## config.mk

```make
export PLATFORM = asap7
export DESIGN_NAME = cfg_counter
export DESIGN_NICKNAME = d
export VERILOG_FILES = /design/src/rtl/cfg_counter.sv
export SDC_FILE = /design/constraint.sdc
export NUM_CORES = 1
export LEC_CHECK = 0
export BUFFER_PORTS_ARGS = -buffer_cell BUFx2_ASAP7_75t_R
export CAP_MARGIN = 20
export CORE_MARGIN = 1
export CORE_UTILIZATION = 53
export CORNER = BC
export DETAILED_ROUTE_END_ITERATION = 10
export GPL_ROUTABILITY_DRIVEN = 0
export GPL_TIMING_DRIVEN = 0
export PLACE_DENSITY = 0.77
export REMOVE_ABC_BUFFERS = 1
export SLEW_MARGIN = 10
export SYNTH_ARGS = -nofsm -noshare
export SYNTH_HDL_FRONTEND = slang
export SYNTH_SLANG_ARGS = --single-unit
export TNS_END_PERCENT = 10
```

## constraint.sdc

```tcl
# times in ps, capacitances in fF
create_clock -name clk -period 220 [get_ports clk]
set_clock_uncertainty 10 [all_clocks]
set_input_delay 0 -clock clk [delete_from_list [all_inputs] [get_ports clk]]
set_output_delay 0 -clock clk [all_outputs]
set_load 5 [all_outputs]
```

## src/rtl/cfg_counter.sv

```systemverilog
// Run-time configurable up/down counter with programmable terminal value,
// wrap/saturate mode, synchronous load and an enable prescaler.
module cfg_counter #(
   parameter int WIDTH   = 8,
   parameter int PRESC_W = 4
) (
   input  logic               clk,
   input  logic               rst,
   input  logic               en,
   input  logic               load,
   input  logic [WIDTH-1:0]   load_val,
   input  logic               dir,
   input  logic               wrap,
   input  logic [WIDTH-1:0]   limit,
   input  logic [PRESC_W-1:0] presc,
   output logic [WIDTH-1:0]   val,
   output logic               reached,
   output logic               tc
);

   logic [PRESC_W-1:0] pc;
   logic               tick;
   logic [WIDTH:0]     step_nxt;

   // Loaded values above the terminal are clamped to the terminal.
   function automatic logic [WIDTH-1:0] sat_load(input logic [WIDTH-1:0] v,
                                                 input logic [WIDTH-1:0] lim);
      return (v > lim) ? lim : v;
   endfunction

   // Returns {terminal_event, next_val} for one prescaled step.
   function automatic logic [WIDTH:0] count_step(input logic [WIDTH-1:0] v,
                                                 input logic [WIDTH-1:0] lim,
                                                 input logic             up,
                                                 input logic             wr);
      if (up) begin
         if (v < lim)
            return {1'b0, v + 1'b1};
         return {1'b1, wr ? {WIDTH{1'b0}} : lim};
      end
      if (v != {WIDTH{1'b0}})
         return {1'b0, v - 1'b1};
      return {1'b1, wr ? lim : {WIDTH{1'b0}}};
   endfunction

   assign tick     = en && (pc == presc);
   assign step_nxt = count_step(val, limit, dir, wrap);
   assign reached  = dir ? (val == limit) : (val == {WIDTH{1'b0}});

   always_ff @(posedge clk) begin
      if (rst) begin
         val <= '0;
         pc  <= '0;
         tc  <= 1'b0;
      end else if (load) begin
         val <= sat_load(load_val, limit);
         pc  <= '0;
         tc  <= 1'b0;
      end else begin
         if (en)
            pc <= tick ? '0 : pc + 1'b1;
         if (tick) begin
            val <= step_nxt[WIDTH-1:0];
            tc  <= step_nxt[WIDTH];
         end else begin
            tc  <= 1'b0;
         end
      end
   end

endmodule

```

## asap7_excerpts/config.mk

```make
# From asap7/config.mk (excerpt)
# A value set with ?= is a default, which the design's own settings replace.
export DONT_USE_CELLS          = *x1p*_ASAP7* *xp*_ASAP7*
export DONT_USE_CELLS          += SDF* ICG*
export IO_PLACER_H             ?= M4
export IO_PLACER_V             ?= M5
export PLACE_DENSITY ?= 0.60
export MIN_ROUTING_LAYER       ?= M2
export MIN_CLK_ROUTING_LAYER   ?= M4
export MAX_ROUTING_LAYER       ?= M7
```

## asap7_excerpts/tech.lef

```lef
# From asap7/lef/asap7_tech_1x_201209.lef (excerpt)
LAYER M1
  TYPE ROUTING ;
  DIRECTION VERTICAL ;
  PITCH 0.036 ;
  WIDTH 0.018 ;
END M1
LAYER M2
  TYPE ROUTING ;
  DIRECTION HORIZONTAL ;
  WIDTH 0.018 ;
  PITCH 0.045 0.036 ;
END M2
LAYER M3
  TYPE ROUTING ;
  DIRECTION VERTICAL ;
  PITCH 0.036 ;
  WIDTH 0.018 ;
END M3
LAYER M4
  TYPE ROUTING ;
  DIRECTION HORIZONTAL ;
  PITCH 0.048 ;
  WIDTH 0.024 ;
END M4
LAYER M5
  TYPE ROUTING ;
  DIRECTION VERTICAL ;
  PITCH 0.048 ;
  WIDTH 0.024 ;
END M5
LAYER M6
  TYPE ROUTING ;
  DIRECTION HORIZONTAL ;
  PITCH 0.064 ;
  WIDTH 0.032 ;
END M6
LAYER M7
  TYPE ROUTING ;
  DIRECTION VERTICAL ;
  PITCH 0.064 ;
  WIDTH 0.032 ;
  TYPE ROUTING ;
  DIRECTION VERTICAL ;
END M7
# From asap7/lef/asap7sc7p5t_28_R_1x_220121a.lef (excerpt)
SITE asap7sc7p5t
  CLASS CORE ;
  SIZE 0.054 BY 0.270 ;
END asap7sc7p5t
```

## asap7_excerpts/setRC.tcl

```tcl
# From asap7/setRC.tcl (excerpt)
# Resistance in kohm and capacitance in fF, per um of wire. Final timing uses extracted values instead.
set_layer_rc -layer M2 -resistance 4.62311E-02 -capacitance 1.84542E-01
set_layer_rc -layer M3 -resistance 3.63251E-02 -capacitance 1.53955E-01
set_layer_rc -layer M4 -resistance 2.03083E-02 -capacitance 1.89434E-01
set_layer_rc -layer M5 -resistance 1.93005E-02 -capacitance 1.71593E-01
set_layer_rc -layer M6 -resistance 1.18619E-02 -capacitance 1.76146E-01
set_layer_rc -layer M7 -resistance 1.25311E-02 -capacitance 1.47030E-01
set_wire_rc -signal -resistance 3.23151E-02 -capacitance 1.73323E-01
set_wire_rc -clock -resistance 5.13971E-02 -capacitance 1.44549E-01
```

## asap7_excerpts/cells.lib

```liberty
/* An excerpt, not the whole library; the values are those that the flow read. Cells: for some kinds
   of gate, the type with the most instances after synthesis of run 1. Some cells of the worst setup
   path after layout of run 1 are included. Some of that path's arcs have their delay table, with
   only the index points near the path's slews and loads. Where several tables fit an arc's edges,
   the slowest sets its delay; tables that set no delay on this path are left out. Units and nominal
   conditions, the same in each file, are given once. Everything else is left out. */
/* asap7/lib/NLDM/asap7sc7p5t_AO_RVT_FF_nldm_211120.lib.gz */
library (asap7sc7p5t_AO_RVT_FF_nldm_211120) {
  delay_model : table_lookup;
  capacitive_load_unit (1,ff);
  leakage_power_unit : "1pW";
  time_unit : "1ps";
  voltage_unit : "1V";
  nom_temperature : 0;
  nom_voltage : 0.77;
  operating_conditions (PVT_0P77V_0C) {
    process : 1;
    temperature : 0;
    voltage : 0.77;
  }
  lu_table_template (delay_template_7x7_x1) {
    variable_1 : input_net_transition;
    variable_2 : total_output_net_capacitance;
  }
  cell (AO21x1_ASAP7_75t_R) {
    area : 0.08748;
    leakage_power () {
      value : 82.0151;
    }
    pin (Y) {
      direction : output;
      function : "(A1 * A2) + (B)";
      max_capacitance : 46.08;
    }
    pin (A1) {
      direction : input;
      capacitance : 0.620008;
      rise_capacitance : 0.620008;
      fall_capacitance : 0.611597;
    }
    pin (A2) {
      direction : input;
      capacitance : 0.634173;
      rise_capacitance : 0.634173;
      fall_capacitance : 0.634001;
    }
    pin (B) {
      direction : input;
      capacitance : 0.634463;
      rise_capacitance : 0.626818;
      fall_capacitance : 0.634463;
    }
  }
  cell (AO221x2_ASAP7_75t_R) {
    area : 0.16038;
    pin (Y) {
      direction : output;
      function : "(A1 * A2) + (B1 * B2) + (C)";
      max_capacitance : 92.16;
      timing () {
        related_pin : "B1";
        timing_sense : positive_unate;
        timing_type : combinational;
        when : "(A1 * !A2 * B2 * !C)";
        cell_rise (delay_template_7x7_x1) {
          index_1 ("20, 40");
          index_2 ("2.88, 5.76");
          values ( \
            "28.1373, 32.981", \
            "33.2669, 38.1719" \
          );
        }
      }
    }
    pin (A1) {
      direction : input;
      capacitance : 0.523944;
      rise_capacitance : 0.516695;
      fall_capacitance : 0.523944;
    }
    pin (A2) {
      direction : input;
      capacitance : 0.489429;
      rise_capacitance : 0.487333;
      fall_capacitance : 0.489429;
    }
    pin (B1) {
      direction : input;
      capacitance : 0.570629;
      rise_capacitance : 0.570541;
      fall_capacitance : 0.570629;
    }
    pin (B2) {
      direction : input;
      capacitance : 0.537131;
      rise_capacitance : 0.537131;
      fall_capacitance : 0.532441;
    }
    pin (C) {
      direction : input;
      capacitance : 0.533998;
      rise_capacitance : 0.526702;
      fall_capacitance : 0.533998;
    }
  }
}
/* asap7/lib/NLDM/asap7sc7p5t_INVBUF_RVT_FF_nldm_220122.lib.gz */
library (asap7sc7p5t_INVBUF_RVT_FF_nldm_211120) {
  lu_table_template (delay_template_7x7_x1) {
    variable_1 : input_net_transition;
    variable_2 : total_output_net_capacitance;
  }
  cell (BUFx4f_ASAP7_75t_R) {
    area : 0.11664;
    pin (Y) {
      direction : output;
      function : "A";
      max_capacitance : 184.32;
      timing () {
        related_pin : "A";
        timing_sense : positive_unate;
        timing_type : combinational;
        cell_rise (delay_template_7x7_x1) {
          index_1 ("10, 20");
          index_2 ("2.88, 5.76");
          values ( \
            "13.8758, 16.171", \
            "16.5135, 18.815" \
          );
        }
      }
    }
    pin (A) {
      direction : input;
      capacitance : 1.08995;
      rise_capacitance : 1.08995;
      fall_capacitance : 1.08939;
    }
  }
  cell (INVx1_ASAP7_75t_R) {
    area : 0.04374;
    leakage_power () {
      value : 32.6162;
    }
    pin (Y) {
      direction : output;
      function : "!A";
      max_capacitance : 46.08;
    }
    pin (A) {
      direction : input;
      capacitance : 0.683716;
      rise_capacitance : 0.683678;
      fall_capacitance : 0.683716;
    }
  }
}
/* asap7/lib/NLDM/asap7sc7p5t_OA_RVT_FF_nldm_211120.lib.gz */
library (asap7sc7p5t_OA_RVT_FF_nldm_211120) {
  lu_table_template (delay_template_7x7_x1) {
    variable_1 : input_net_transition;
    variable_2 : total_output_net_capacitance;
  }
  cell (OA211x2_ASAP7_75t_R) {
    area : 0.11664;
    pin (Y) {
      direction : output;
      function : "(A1 * B * C) + (A2 * B * C)";
      max_capacitance : 92.16;
      timing () {
        related_pin : "A2";
        timing_sense : positive_unate;
        timing_type : combinational;
        cell_rise (delay_template_7x7_x1) {
          index_1 ("10, 20");
          index_2 ("1.44, 2.88");
          values ( \
            "20.1129, 22.9737", \
            "22.9453, 25.7867" \
          );
        }
      }
    }
    pin (A1) {
      direction : input;
      capacitance : 0.541166;
      rise_capacitance : 0.536639;
      fall_capacitance : 0.541166;
    }
    pin (A2) {
      direction : input;
      capacitance : 0.570419;
      rise_capacitance : 0.570067;
      fall_capacitance : 0.570419;
    }
    pin (B) {
      direction : input;
      capacitance : 0.437017;
      rise_capacitance : 0.437017;
      fall_capacitance : 0.430291;
    }
    pin (C) {
      direction : input;
      capacitance : 0.447261;
      rise_capacitance : 0.447261;
      fall_capacitance : 0.439142;
    }
  }
}
/* asap7/lib/NLDM/asap7sc7p5t_SIMPLE_RVT_FF_nldm_211120.lib.gz */
library (asap7sc7p5t_SIMPLE_RVT_FF_nldm_250407) {
  lu_table_template (delay_template_7x7) {
    variable_1 : input_net_transition;
    variable_2 : total_output_net_capacitance;
  }
  cell (AND4x2_ASAP7_75t_R) {
    area : 0.11664;
    pin (Y) {
      direction : output;
      function : "(A * B * C * D)";
      max_capacitance : 92.16;
      timing () {
        related_pin : "A";
        timing_sense : positive_unate;
        timing_type : combinational;
        cell_rise (delay_template_7x7) {
          index_1 ("5, 10, 20, 40");
          index_2 ("1.44, 2.88, 5.76, 11.52");
          values ( \
            "23.8422, 27.1183, 32.4436, 41.4227", \
            "25.0184, 28.2908, 33.6164, 42.599", \
            "27.6553, 30.9214, 36.2378, 45.2048", \
            "32.4996, 35.8135, 41.1713, 50.1566" \
          );
        }
      }
    }
    pin (A) {
      direction : input;
      capacitance : 0.656848;
      rise_capacitance : 0.655768;
      fall_capacitance : 0.656848;
    }
    pin (B) {
      direction : input;
      capacitance : 0.613642;
      rise_capacitance : 0.613642;
      fall_capacitance : 0.602716;
    }
    pin (C) {
      direction : input;
      capacitance : 0.611367;
      rise_capacitance : 0.611367;
      fall_capacitance : 0.600087;
    }
    pin (D) {
      direction : input;
      capacitance : 0.629098;
      rise_capacitance : 0.629098;
      fall_capacitance : 0.616871;
    }
  }
  cell (NAND2x1_ASAP7_75t_R) {
    area : 0.08748;
    cell_leakage_power : 73.0228;
    leakage_power () {
      value : 73.0228;
    }
    pin (Y) {
      direction : output;
      function : "(!A) + (!B)";
      max_capacitance : 46.08;
    }
    pin (A) {
      direction : input;
      capacitance : 1.07898;
      rise_capacitance : 1.07898;
      fall_capacitance : 1.04531;
    }
    pin (B) {
      direction : input;
      capacitance : 1.08055;
      rise_capacitance : 1.07894;
      fall_capacitance : 1.08055;
    }
  }
  cell (OR3x1_ASAP7_75t_R) {
    area : 0.08748;
    cell_leakage_power : 72.8067;
    leakage_power () {
      value : 72.8067;
    }
    pin (Y) {
      direction : output;
      function : "(A) + (B) + (C)";
      max_capacitance : 46.08;
      timing () {
        related_pin : "B";
        timing_sense : positive_unate;
        timing_type : combinational;
        cell_rise (delay_template_7x7) {
          index_1 ("5, 10");
          index_2 ("0.72, 1.44");
          values ( \
            "10.465, 12.5457", \
            "11.9354, 14.0183" \
          );
        }
      }
    }
    pin (A) {
      direction : input;
      capacitance : 0.653695;
      rise_capacitance : 0.653695;
      fall_capacitance : 0.652467;
    }
    pin (B) {
      direction : input;
      capacitance : 0.613187;
      rise_capacitance : 0.60146;
      fall_capacitance : 0.613187;
    }
    pin (C) {
      direction : input;
      capacitance : 0.646268;
      rise_capacitance : 0.633163;
      fall_capacitance : 0.646268;
    }
  }
  cell (XOR2x1_ASAP7_75t_R) {
    area : 0.17496;
    pin (Y) {
      direction : output;
      function : "(A * !B) + (!A * B)";
      max_capacitance : 46.08;
      timing () {
        related_pin : "B";
        timing_sense : positive_unate;
        timing_type : combinational;
        when : "!A";
        cell_rise (delay_template_7x7) {
          index_1 ("20, 40, 80");
          index_2 ("1.44, 2.88, 5.76");
          values ( \
            "18.7044, 22.4823, 29.8136", \
            "21.6052, 25.3571, 32.6195", \
            "25.1838, 28.9922, 36.3612" \
          );
        }
      }
    }
    pin (A) {
      direction : input;
      capacitance : 1.70045;
      rise_capacitance : 1.70045;
      fall_capacitance : 1.6877;
    }
    pin (B) {
      direction : input;
      capacitance : 1.69692;
      rise_capacitance : 1.69692;
      fall_capacitance : 1.63552;
    }
  }
}
/* asap7/lib/NLDM/asap7sc7p5t_SEQ_RVT_FF_nldm_220123.lib */
library (asap7sc7p5t_SEQ_RVT_FF_nldm_220123) {
  lu_table_template (delay_template_7x7) {
    variable_1 : input_net_transition;
    variable_2 : total_output_net_capacitance;
  }
  cell (DFFHQNx1_ASAP7_75t_R) {
    area : 0.2916;
    leakage_power () {
      value : 150.698;
    }
    pin (QN) {
      direction : output;
      function : "IQN";
      max_capacitance : 46.08;
    }
    pin (CLK) {
      direction : input;
      capacitance : 0.52201;
      rise_capacitance : 0.517449;
      fall_capacitance : 0.52201;
    }
    pin (D) {
      direction : input;
      capacitance : 0.62135;
      rise_capacitance : 0.62135;
      fall_capacitance : 0.619256;
    }
    ff (IQN,IQNN) {
      clocked_on : "CLK";
      next_state : "!D";
    }
  }
  cell (DFFHQNx2_ASAP7_75t_R) {
    area : 0.30618;
    pin (QN) {
      direction : output;
      function : "IQN";
      max_capacitance : 92.16;
      timing () {
        related_pin : "CLK";
        timing_sense : non_unate;
        timing_type : rising_edge;
        cell_rise (delay_template_7x7) {
          index_1 ("20, 40, 80");
          index_2 ("2.88, 5.76");
          values ( \
            "47.3786, 53.5183", \
            "51.1412, 57.2802", \
            "55.9769, 62.1195" \
          );
        }
      }
    }
    pin (CLK) {
      direction : input;
      capacitance : 0.521959;
      rise_capacitance : 0.517415;
      fall_capacitance : 0.521959;
    }
    pin (D) {
      direction : input;
      capacitance : 0.621553;
      rise_capacitance : 0.621553;
      fall_capacitance : 0.619432;
    }
    ff (IQN,IQNN) {
      clocked_on : "CLK";
      next_state : "!D";
    }
  }
}
```

### Use of the excerpt's cells after synthesis of run 1

Cells by type:

| library cell | number | area (um^2) |
|---|---|---|
| INVx1 | 22 | 0.962 |
| OR3x1 | 19 | 1.662 |
| NAND2x1 | 17 | 1.487 |
| AO21x1 | 16 | 1.400 |
| DFFHQNx1 | 13 | 3.791 |
| OA211x2 | 10 | 1.166 |
| AND4x2 | 5 | 0.583 |
| XOR2x1 | 4 | 0.700 |
| BUFx4f | 2 | 0.233 |
| other types (31) | 141 | 17.350 |
| all cells | 249 | 29.335 |

### Slew, load and delay along the final worst setup path of run 1

With extracted wires. A load is pins plus wire; the timer also models wire resistance, so a delay can differ from the table's value at that load.

| launch | value |
|---|---|
| kind | reg2reg |
| launch clock arrival | 32.2 ps |

Arc by arc:

| library cell | pins | transitions | wire delay to the input (ps) | slew at the input (ps) | fanout | output load (fF) | cell delay (ps) |
|---|---|---|---|---|---|---|---|
| DFFHQNx2 | CLK to QN | rise to rise | 0.0 | 20.0 | 4 | 5.10 | 51.9 |
| XOR2x1 | B to Y | rise to rise | 0.4 | 27.9 | 2 | 1.48 | 19.9 |
| AND4x2 | A to Y | rise to rise | 0.1 | 16.3 | 5 | 5.75 | 34.6 |
| AO221x2 | B1 to Y | rise to rise | 1.1 | 26.2 | 4 | 3.38 | 30.5 |
| BUFx4f | A to Y | rise to rise | 0.2 | 16.8 | 5 | 4.89 | 17.0 |
| OA211x2 | A2 to Y | rise to rise | 0.2 | 11.2 | 1 | 0.70 | 19.0 |
| OR3x1 | B to Y | rise to rise | 0.1 | 8.0 | 1 | 0.96 | 12.0 |
| AND5x1 | B to Y | rise to rise | 0.1 | 8.3 | 1 | 0.74 | 27.3 |

| end of the path | value |
|---|---|
| data arrival time | 246.7 ps |
| required time | 234.8 ps |
| setup slack | -11.9 ps |

==> impl_results.md, run 1 <==
- Top cells by area, synth: DFFHQNx1 (13%), XOR2x2 (7.1%), OR3x1 (5.7%)
- Starting Density: 0.5439
- Worst Path Required: 235 ps
- Gr usage total: 0.09724
- Post-synth ARST share: 0
- Outcome: finished with violations
- Post-synthesis sequential area ratio: 0.1292
- Final wirelength: 684 um
- Post-Synthesis Cells: 249
- Die Span X: 9.439 um
- PwrDens: 11690 nW/um^2
- Post-Syn Area: 29.34 um^2
- Fin util: 0.6326
- R2r setup slk: -12 ps
- Core ar.: 53.93 um^2
- Synth warn: 1
- I/O Pins: 36
- Clock buffer depth: 2
- Slew HR: 0.7408
- Main synth FF type: DFFHQNx1
- VDD IR-drop max: 2042 uV
- CTS H-Tree Depth: 1
- Vias post-DR: 2629
- Crit path DAT: ~250 ps
- Largest net degree at the start of global routing: 18
- Post-synthesis register bit count: 13
- Fmax achieved: 4.312 GHz
- Share of layout cells above drive strength 1: 0.5051
- Setup crit end kind: flop
- Die area: approximately 89 um^2
- Syn avg cell area: 0.1178 um^2
- RSZ-0062 raised after global routing: yes
- 1st-iter DRT viols: 24
- Area growth syn-to-layout: 16.30%
- Filler cell count: 316
- Vias per cell: between 7 and 8
- Remaining global-route overflow: 0
- Reg2reg path depth: 7
- Cell variety after synth: 40
- Failing checks: hold timing, setup timing
- Slew Limit Fails: 0
- Worst Tran Pin Value: 82.95 ps
- CTS tree: done
- Worst Path Max Fanout: 5
- Largest family of logic cells by synthesized area: simple AND/OR/NAND/NOR gates
- Final worst slack: -11.91 ps
- Area of the multi-input gates: 22.31 um^2
- Critical path class: flop to flop
- Synth area leader: DFFHQNx1
- Tcrit/Tclk final: 1.054
- CP Cell Sequence: XOR2x1 > AND4x2 > AO221x2 > BUFx4f > OA211x2 > OR3x1 > AND5x1
- Num CTS Buffers: 3
- FF+latch area: 3.907 um^2
- Final Hold Vio Count: 1
- Post-synthesis adder-cell area fraction: 0.02237
- R2r startpoint: val[7]
- Diodes inserted: 0
- Drt pass-1 iters: 4
- Crit path from: val[7]
- Slowest stage cell, crit path: DFFHQNx2
- Die Y: 9.439 um
- Top delay family on crit path: simple AND/OR/NAND/NOR gates
- Routed len/inst: about 2.0 um
- Simple-gate share of the synthesized area: 0.3474
- Worst-Skew Late Latency: 33 ps
- Clock root buffer: BUFx2
- Max cap viols: 0
- # DRC: 0
- Detailed placer's ending HPWL: roughly 480 um
- Leakage: approximately 23 nW
- Compound-Gate Fraction of Synth Area: 0.2396
- R2r endpoint: val[0]
- Vias in the first global route: about 2500
- Layout Nets: between 300 and 400
- Clock Pin Slew Worst Setup and Hold Paths: 20 ps
- Port Buffers: 35
- Worst path bufs/invs: 1
- Routed Antenna Nets: 0
- Hold_ws: -0.3082 ps
- Top-area cell type share of the netlist area: 0.1292
- XOR/XNOR share of the synthesized area: 0.1441
- Capture point of the worst path: val[0]
- Post-Place Setup Slack: -43.43 ps
- Global-route wire length before repair: 1.109 mm
- Crit path depth: 7
- Critical Path Start Type: flop
- Crit path largest cell delay: 52 ps
- Clock Sinks: 13
- Row Count: 27
- Final setup fails: 10
- Min Tclk post-route: about 230 ps
- Min-Delay Path Class: primary input to flop
==> worst min path at each step <==
stage / depth (start not counted) / start / slack, ps / endpoint
after floorplan: 1 / load / -3 / val[7]
after detailed placement: 4 / en / 23 / pc[1]
final: 4 / en / -0.3 / pc[0]
after CTS: 4 / en / 0.1 / pc[0]
after global routing: 4 / en / 0.5 / pc[0]
after global placement: 4 / en / 22 / pc[1]
==> repair_timing <==
item,in CTS,in global routing
setup buffers,14,6
cloned,0,0
hold endpoints to repair,11,0
hold buffers,6,0
resized for setup,12,5
endpoints found under the setup margin,10,10
pin swaps,3,15
==> metal layers <==
| layer | track usage | wire length (um) | vias to the layer above |
|---|---|---|---|
| M2 | 0.2121 | 225 | 1368 |
| M5 | 0.03528 | 25 | 0 |
| M4 | 0.03191 | 104 | 34 |
| M1 | - | - | 995 |
| M3 | 0.1922 | 328 | 232 |
| M6 | 0 | 0 | 0 |
| M7 | 0 | 0 | - |
==> worst min-delay path: cells and delay by family <==
kind	cells	cell delay [ps]
buffers and inverters	2	24
xor gates and xnor gates	1	18
and+or+nand+nor	1	13
==> cell usage after synthesis, drive strengths merged, types with 7 or more instances <==
| master | count |
|---|---|
| AND5 | 12 |
| OA211 | 10 |
| XNOR2 | 9 |
| AND4 | 10 |
| NAND2 | 17 |
| AND2 | 10 |
| AO21 | 16 |
| DFFHQN | 13 |
| OAI21 | 7 |
| INV | 25 |
| OR2 | 7 |
| XOR2 | 17 |
| BUF | 21 |
| OR4 | 9 |
| AND3 | 9 |
| OR3 | 19 |
==> stage by stage <==
step,setup TNS (ps),cells,power [W],cell area (um^2)
after detailed placement,-321.6,317,0.0003116,31.16
after CTS,-71.80,341,0.0003862,33.48
after global routing,-110.4,347,0.0004088,34.12
final,-81.70,347,0.0003987,34.12
after global placement,-324.6,317,0.0003105,31.16
after floorplan,-206.2,228,0.0002663,27.03
==> cells by family (layout without fill, tap and decap cells) <==
group | after synthesis | count (layout)
AOI/OAI and AO/OA | 55 | 55
xor gates and xnor gates | 26 | 26
adders and majority gates | 5 | 5
buffers and inverters | 46 | 90
DFF | 13 | 13
and+or+nand+nor | 104 | 104
==> cell usage in the layout (no fill, tap or decap), types with 2 or more instances in the layout <==
cell       n
OR2x2      7
AND5x1    11
NOR2x1     5
AO211x2    2
OAI21x1    7
AOI211x1   5
BUFx3     18
INVx1     22
XOR2x1     4
OA211x2   10
MAJx2      5
AOI221x1   2
OA21x2     3
NAND2x1   17
AND4x1     4
BUFx6f     2
XNOR2x2    9
AND4x2     6
OR3x1     19
OR5x1      5
AO31x2     2
AO21x1    16
INVx2      3
AND3x1     8
AND2x2     9
OR4x1      9
XOR2x2    13
DFFHQNx2   8
BUFx2     44
DFFHQNx1   5
==> where the power goes <==
part / leakage, nW / internal, W / total [W] / switching (W)
registers: 2.42 / 0.0000978 / 0.000111 / 0.0000130
clock network: 0.174 / 0.0000243 / 0.0000585 / 0.0000342
logic: 20.6 / 0.000118 / 0.000229 / 0.000112
==> flip-flops by register name, indices dropped and copies added, names as in the netlist <==
register / count
val: 8
pc: 4
tc: 1
==> cell type report <==
| class | count | area share |
|---|---|---|
| Multi-Input combinational cell | 190 | 0.6538 |
| Tap cell | 54 | 0.04615 |
| Sequential cell | 13 | 0.1145 |
| Timing Repair Buffer | 61 | 0.1436 |
| Inverter | 25 | 0.03333 |
| Clock buffer | 4 | 0.008547 |
(Power assumes the default switching activity.)
==> run 2, diff against run 1 <==
--- a/config.mk
+++ b/config.mk
@@ -8,12 +8,12 @@
 export BUFFER_PORTS_ARGS = -buffer_cell BUFx2_ASAP7_75t_R
 export CAP_MARGIN = 20
 export CORE_MARGIN = 1
-export CORE_UTILIZATION = 53
+export CORE_UTILIZATION = 58
 export CORNER = BC
 export DETAILED_ROUTE_END_ITERATION = 10
 export GPL_ROUTABILITY_DRIVEN = 0
 export GPL_TIMING_DRIVEN = 0
-export PLACE_DENSITY = 0.77
+export PLACE_DENSITY = 0.8
 export REMOVE_ABC_BUFFERS = 1
 export SLEW_MARGIN = 10
 export SYNTH_ARGS = -nofsm -noshare
==> constraint.sdc (replaced) <==
# times in ps, capacitances in fF
create_clock -name clk -period 230 [get_ports clk]
set_clock_uncertainty 10 [all_clocks]
set_input_delay 0 -clock clk [delete_from_list [all_inputs] [get_ports clk]]
set_output_delay 0 -clock clk [all_outputs]
set_load 5 [all_outputs]
==> impl_results.md, run 2 (synthesis gave the netlist of run 1 again) <==
- Vias per cell: 7.397 (was 7.576)
- Critical path class: flop to flop (unchanged)
- Leakage: 22.61 nW (was 23.18 nW)
- Area growth syn-to-layout: 14.07% (was 16.30%)
- Critical Path Start Type: flop (unchanged)
- Hold_ws: 1.031 ps (was -0.3082 ps)
- Port Buffers: 35 (unchanged)
- Vias in the first global route: 2341 (was 2497)
- CTS H-Tree Depth: 1 (unchanged)
- Vias post-DR: 2515 (was 2629)
- Fin util: 0.6738 (was 0.6326)
- Die Y: 9.111 um (was 9.439 um)
- Fmax achieved: 4.374 GHz (was 4.312 GHz)
- Final setup fails: 0 (was 10)
- Clock root buffer: BUFx2 (unchanged)
- Clock share of power: 0.151 (was 0.147)
- Routed len/inst: 1.956 um (was 1.971 um)
- Most frequent cells in the layout: BUFx2 (44), INVx1 (22), OR3x1 (19), NAND2x1 (17), AO21x1 (16) (was BUFx2 (44), INVx1 (22), OR3x1 (19), BUFx3 (18), NAND2x1 (17))
- FF+latch area: 3.907 um^2 (unchanged)
- Setup crit end kind: flop (unchanged)
- PwrDens: 11140 nW/um^2 (was 11690 nW/um^2)
- Final Hold Vio Count: 0 (was 1)
- Clock Pin Slew Worst Setup and Hold Paths: 19 ps (was 20 ps)
- Min-Delay Path Class: primary input to flop (unchanged)
- Setup TNS: 0 ps (was -81.70 ps)
- Final wirelength: 665 um (was 684 um)
- Area of the multi-input gates: 22.23 um^2 (was 22.31 um^2)
- Starting Density: 0.5907 (was 0.5439)
- I/O Pins: 36 (unchanged)
- Die area: 83.01 um^2 (was 89.09 um^2)
- Remaining global-route overflow: 0 (unchanged)
- Top reg by flops: val (unchanged)
- Num CTS Buffers: 3 (unchanged)
- VDD IR-drop max: 2238 uV (was 2042 uV)
- # DRC: 0 (unchanged)
- Largest registers: val: 8 flops, pc: 4 flops, tc: 1 flops (unchanged)
- Clock buffer depth: 2 (unchanged)
- Max cap viols: 0 (unchanged)
- Worst Path Required: 246 ps (was 235 ps)
- Slew HR: 0.7388 (was 0.7408)
- Detailed placer's ending HPWL: 479.9 um (was 484.3 um)
- Switching share of power: 0.4024 (was 0.3989)
- Largest register FFs: 8 (unchanged)
- M3 wire length: 329 um (was 328 um)
- Global-route wire length before repair: 1.077 mm (was 1.109 mm)
- Layout Nets: 315 (was 320)
- CTS tree: done (unchanged)
- Die Span X: 9.111 um (was 9.439 um)
- Commonest non-fill, non-tap cell in the layout: BUFx2 (unchanged)
- Outcome: complete, no violations (was finished with violations)
- Worst Tran Pin Value: 83.60 ps (was 82.95 ps)
- Share of layout cells above drive strength 1: 0.4931 (was 0.5051)
- Core ar.: 49.66 um^2 (was 53.93 um^2)
- Slew Limit Fails: 0 (unchanged)
- Seq pwr share: 0.280 (was 0.278)
- Worst-Skew Late Latency: 33 ps (about the same)
- Crit path DAT: 244 ps (was 247 ps)
- Min Tclk post-route: 228.6 ps (was 231.9 ps)
- M2 wire length: 223 um (was 225 um)
- Clock Sinks: 13 (unchanged)
- Routed Antenna Nets: 0 (unchanged)
- Worst Path Max Fanout: 4 (was 5)
- Power Total: 0.0003729 W (was 0.0003987 W)
- Filler cell count: 290 (was 316)
- DR top layer: M5 (unchanged)
- Combinational Power Share: 0.569 (was 0.575)
- Gr usage total: 0.1040 (was 0.09724)
- Drt pass-1 iters: 3 (was 4)
- Row Count: 26 (was 27)
- P_int: 0.0002228 W (was 0.0002396 W)
- 1st-iter DRT viols: 37 (was 24)
- RSZ-0062 raised after global routing: yes (unchanged)
- Wire length on M4: 87 um (was 104 um)
- Largest net degree at the start of global routing: 18 (unchanged)
- Diodes inserted: 0 (unchanged)
- Tcrit/Tclk final: 0.9940 (was 1.054)
- P_sw: 0.0001500 W (was 0.0001590 W)
## run 2: changes by cell type in the layout (fill, tap and decap cells not counted), sizes merged
cell	before	now
BUF	65	60
## run 2: final timing paths
| check | from | to | slack (ps) | cells past startpoint |
|---|---|---|---|---|
| worst max-delay path | val[4] | val[5] | 1 | 6 |
| worst min-delay path | dir | tc | 1 | 3 |
| worst min register to register | pc[3] | pc[3] | 44 | 2 |
| worst max register to register | val[4] | val[5] | 1 | 6 |
## run 2: power groups by stage
stage	sequential [W]	clock, W	combinational (W)
6_report	0.000105	0.0000563	0.000212
5_1_grt	0.000105	0.0000589	0.000219
4_1_cts	0.000106	0.0000555	0.000203
3_5_place_dp	0.000113	0	0.000185
3_3_place_gp	0.000113	0	0.000184
2_1_floorplan	0.000110	0	0.000144
## run 2: per-layer routing
layer / global-route usage / up-vias
M7: 0 / -
M6: 0 / 0
M5: 0.03222 / 0
M4: 0.02621 / 32
M3: 0.2135 / 190
M2: 0.2297 / 1309
M1: - / 984
## run 2: area by class of cell
type,count,share of cell area
Timing Repair Buffer,56,0.1307
Sequential cell,13,0.1168
Multi-Input combinational cell,190,0.6645
Clock buffer,4,0.008715
Tap cell,52,0.04532
Inverter,25,0.03399
## run 2: worst max-delay path, stage by stage (launching register included)
cell and delay [ps]:
DFFHQNx2 53, BUFx3 21, OR5x1 42, XNOR2x2 24, AND4x2 25, OR5x1 16, AND5x1 30
## run 2: what timing repair did
| action | 4_1_cts | 5_1_grt |
|---|---|---|
| setup endpoints to repair | 9 | 5 |
| gates resized for setup | 11 | 0 |
| pin swaps | 3 | 7 |
| endpoints found under the hold margin | 11 | 0 |
| setup buffers | 9 | 7 |
| hold buffers | 5 | 0 |
## run 2: stage by stage
stage / area, um^2 / setup WS, ps / std cells
global placement: 31.10 / -33.55 / 315
CTS: 32.85 / 0.5244 / 333
finish: 33.46 / 1.390 / 340
floorplan: 27.03 / -18.96 / 228
detailed placement: 31.10 / -32.90 / 315
global route: 33.46 / -1.904 / 340
==> run 3, diff against run 2 <==
--- a/config.mk
+++ b/config.mk
@@ -8,12 +8,12 @@
 export BUFFER_PORTS_ARGS = -buffer_cell BUFx2_ASAP7_75t_R
 export CAP_MARGIN = 20
 export CORE_MARGIN = 1
-export CORE_UTILIZATION = 58
+export CORE_UTILIZATION = 43
 export CORNER = BC
 export DETAILED_ROUTE_END_ITERATION = 10
 export GPL_ROUTABILITY_DRIVEN = 0
 export GPL_TIMING_DRIVEN = 0
-export PLACE_DENSITY = 0.8
+export PLACE_DENSITY = 0.62
 export REMOVE_ABC_BUFFERS = 1
 export SLEW_MARGIN = 10
 export SYNTH_ARGS = -nofsm -noshare
==> impl_results.md, run 3 (synthesis gave the netlist of run 1 again) <==
- Clock buffer depth: 2 (unchanged)
- Most frequent cells in the layout: BUFx2 (45), INVx1 (22), OR3x1 (19), BUFx3 (19), NAND2x1 (17) (was BUFx2 (44), INVx1 (22), OR3x1 (19), NAND2x1 (17), AO21x1 (16))
- P_sw: 0.0001555 W (was 0.0001500 W)
- Filler cell count: 395 (was 290)
- Core ar.: 66.48 um^2 (was 49.66 um^2)
- Row Count: 30 (was 26)
- Worst path bufs/invs: 1 (unchanged)
- Routed len/inst: 2.054 um (was 1.956 um)
- # DRC: 0 (unchanged)
- PwrDens: 11190 nW/um^2 (was 11140 nW/um^2)
- Min Tclk post-route: 230.7 ps (was 228.6 ps)
- VDD IR-drop max: 1970 uV (was 2238 uV)
- Min-Delay Path Class: primary input to flop (unchanged)
- Crit path largest cell delay: 53 ps (about the same)
- Port Buffers: 35 (unchanged)
- Detailed placer's ending HPWL: 507.3 um (was 479.9 um)
- Hold path startpoint: en (was dir)
- Hold_ws: -0.1352 ps (was 1.031 ps)
- Setup crit end kind: flop (unchanged)
- Die Span X: 10.26 um (was 9.111 um)
- Global-route wire length before repair: 1.151 mm (was 1.077 mm)
- R2r endpoint: val[4] (was val[5])
- Dpl cell area: 31.33 um^2 (was 31.10 um^2)
- Share of layout cells above drive strength 1: 0.5102 (was 0.4931)
- Area of the multi-input gates: 22.48 um^2 (was 22.23 um^2)
- Crit path DAT: 246 ps (was 244 ps)
- Largest register FFs: 8 (unchanged)
- Fmax achieved: 4.334 GHz (was 4.374 GHz)
- Clock root buffer: BUFx2 (unchanged)
- Die area: 105.2 um^2 (was 83.01 um^2)
- Drt pass-1 iters: 4 (was 3)
- Final setup fails: 1 (was 0)
- CP Cell Sequence: BUFx3 > NAND2x1 > AND4x1 > AND3x4 > OA211x2 > OR5x1 > AND5x1 (was BUFx3 > OR5x1 > XNOR2x2 > AND4x2 > OR5x1 > AND5x1)
- Starting Density: 0.4412 (was 0.5907)
- Switching share of power: 0.4027 (was 0.4024)
- Slowest stage cell, crit path: DFFHQNx2 (unchanged)
- Gr usage total: 0.08823 (was 0.1040)
- CTS tree: done (unchanged)
- Clock Pin Slew Worst Setup and Hold Paths: 22 ps (was 19 ps)
- Final Hold Vio Count: 1 (was 0)
- Hold-critical path endpoint: pc[0] (was tc)
- Routed Antenna Nets: 0 (unchanged)
- Outcome: finished with violations (was complete, no violations)
- Vias per cell: 7.319 (was 7.397)
- Clock Sinks: 13 (unchanged)
- Layout Nets: 321 (was 315)
- Worst Path Max Fanout: 10 (was 4)
- RSZ-0062 raised after global routing: yes (unchanged)
- R2r setup slk: -0.7 ps (was 1 ps)
- 1st-iter DRT viols: 35 (was 37)
- Leakage: 23.26 nW (was 22.61 nW)
- Clock share of power: 0.151 (about the same)
- Combinational Power Share: 0.576 (was 0.569)
- Critical path class: flop to flop (unchanged)
- Top reg by flops: val (unchanged)
- Seq pwr share: 0.274 (was 0.280)
- Num CTS Buffers: 3 (unchanged)
- Failing checks: hold timing, setup timing
- Hold depth: 4 (was 3)
- Slew Limit Fails: 0 (unchanged)
- Vias post-DR: 2591 (was 2515)
- Largest net degree at the start of global routing: 18 (unchanged)
- Tcrit/Tclk final: 1.003 (was 0.9940)
- Critical Path Start Type: flop (unchanged)
- I/O Pins: 36 (unchanged)
- FF+latch area: 3.907 um^2 (unchanged)
- Die Y: 10.26 um (was 9.111 um)
- Max cap viols: 0 (unchanged)
- Fin util: 0.5191 (was 0.6738)
- Area growth syn-to-layout: 17.64% (was 14.07%)
- P_int: 0.0002307 W (was 0.0002228 W)
- Diodes inserted: 0 (unchanged)
- Worst Path Required: 245 ps (was 246 ps)
- Vias in the first global route: 2431 (was 2341)
- Final worst slack: -0.7279 ps (was 1.390 ps)
- Final wirelength: 727 um (was 665 um)
- R2r startpoint: val[3] (was val[4])
- Final instance area: 34.51 um^2 (was 33.46 um^2)
- Largest registers: val: 8 flops, pc: 4 flops, tc: 1 flops (unchanged)
- Worst Tran Pin Value: 84.63 ps (was 83.60 ps)
- Commonest non-fill, non-tap cell in the layout: BUFx2 (unchanged)
- Remaining global-route overflow: 0 (unchanged)
- Reg2reg path depth: 7 (was 6)
- Top delay family on crit path: simple AND/OR/NAND/NOR gates (unchanged)
- Worst-Skew Late Latency: 34 ps (was 33 ps)
- Slew HR: 0.7355 (was 0.7388)
- CTS H-Tree Depth: 1 (unchanged)
-- run 3: cell count changes in the layout (fill, tap and decap cells not counted), sizes merged --
cell | before | now
BUF | 60 | 66
-- run 3: layout make-up --
cell class,instances,area share
clock buffers,4,0.008450
inverters,25,0.03295
multi-input cells,190,0.6515
flip-flops and latches,13,0.1132
well taps,60,0.05070
repair buffers,62,0.1432
-- run 3: worst register-to-register path, stage by stage, from the launching register on --
cell      delay, ps
DFFHQNx2         53
BUFx3            19
NAND2x1           8
AND4x1           32
AND3x4           30
OA211x2          26
OR5x1            15
AND5x1           30
-- run 3: power by group through the flow --
stage                Clock, W  Sequential, W  Combinational, W
global route        0.0000606       0.000106          0.000230
floorplan                   0       0.000110          0.000144
CTS                 0.0000568       0.000106          0.000203
finish              0.0000582       0.000106          0.000222
global placement            0       0.000113          0.000185
detailed placement          0       0.000113          0.000186
-- run 3: stage by stage --
| step | setup WS, ps | std cells | hold WS, ps | total power, W | TNS [ps] |
|---|---|---|---|---|---|
| final | -0.7279 | 354 | -0.1352 | 0.0003862 | -0.7279 |
| after global placement | -34.97 | 323 | 22.48 | 0.0002986 | -239.4 |
| after floorplan | -18.96 | 228 | -2.848 | 0.0002547 | -126.2 |
| after CTS | 1.005 | 343 | 0.1897 | 0.0003654 | 0 |
| after detailed placement | -34.44 | 323 | 22.33 | 0.0002990 | -235.5 |
| after global routing | -2.737 | 354 | 0.3635 | 0.0003971 | -10.08 |
-- run 3: layer usage --
layer | track usage | wire (um) | vias to the layer above | share of wire
M7 | 0 | 0 | - | 0
M6 | 0 | 0 | 0 | 0
M3 | 0.1711 | 335 | 170 | 0.46
M4 | 0.02110 | 84 | 31 | 0.12
M5 | 0.02858 | 28 | 4 | 0.039
M2 | 0.2073 | 278 | 1390 | 0.38
M1 | - | - | 996 | -
-- run 3: worst max-delay path by stage --
stage / to / slack [ps] / cells after the start / start
2_1_floorplan: val[3] / -19 / 6 / val[5]
6_report: val[4] / -0.7 / 7 / val[3]
3_3_place_gp: val[5] / -35 / 6 / val[5]
4_1_cts: val[3] / 1 / 6 / val[4]
5_1_grt: val[3] / -3 / 7 / val[3]
3_5_place_dp: val[5] / -34 / 6 / val[5]
-- run 3: timing repair --
action	4_1_cts	5_1_grt
pin swaps	3	8
gates resized for setup	11	5
endpoints found under the hold margin	11	0
hold buffers	6	0
setup buffers	10	11
endpoints found under the setup margin	9	4
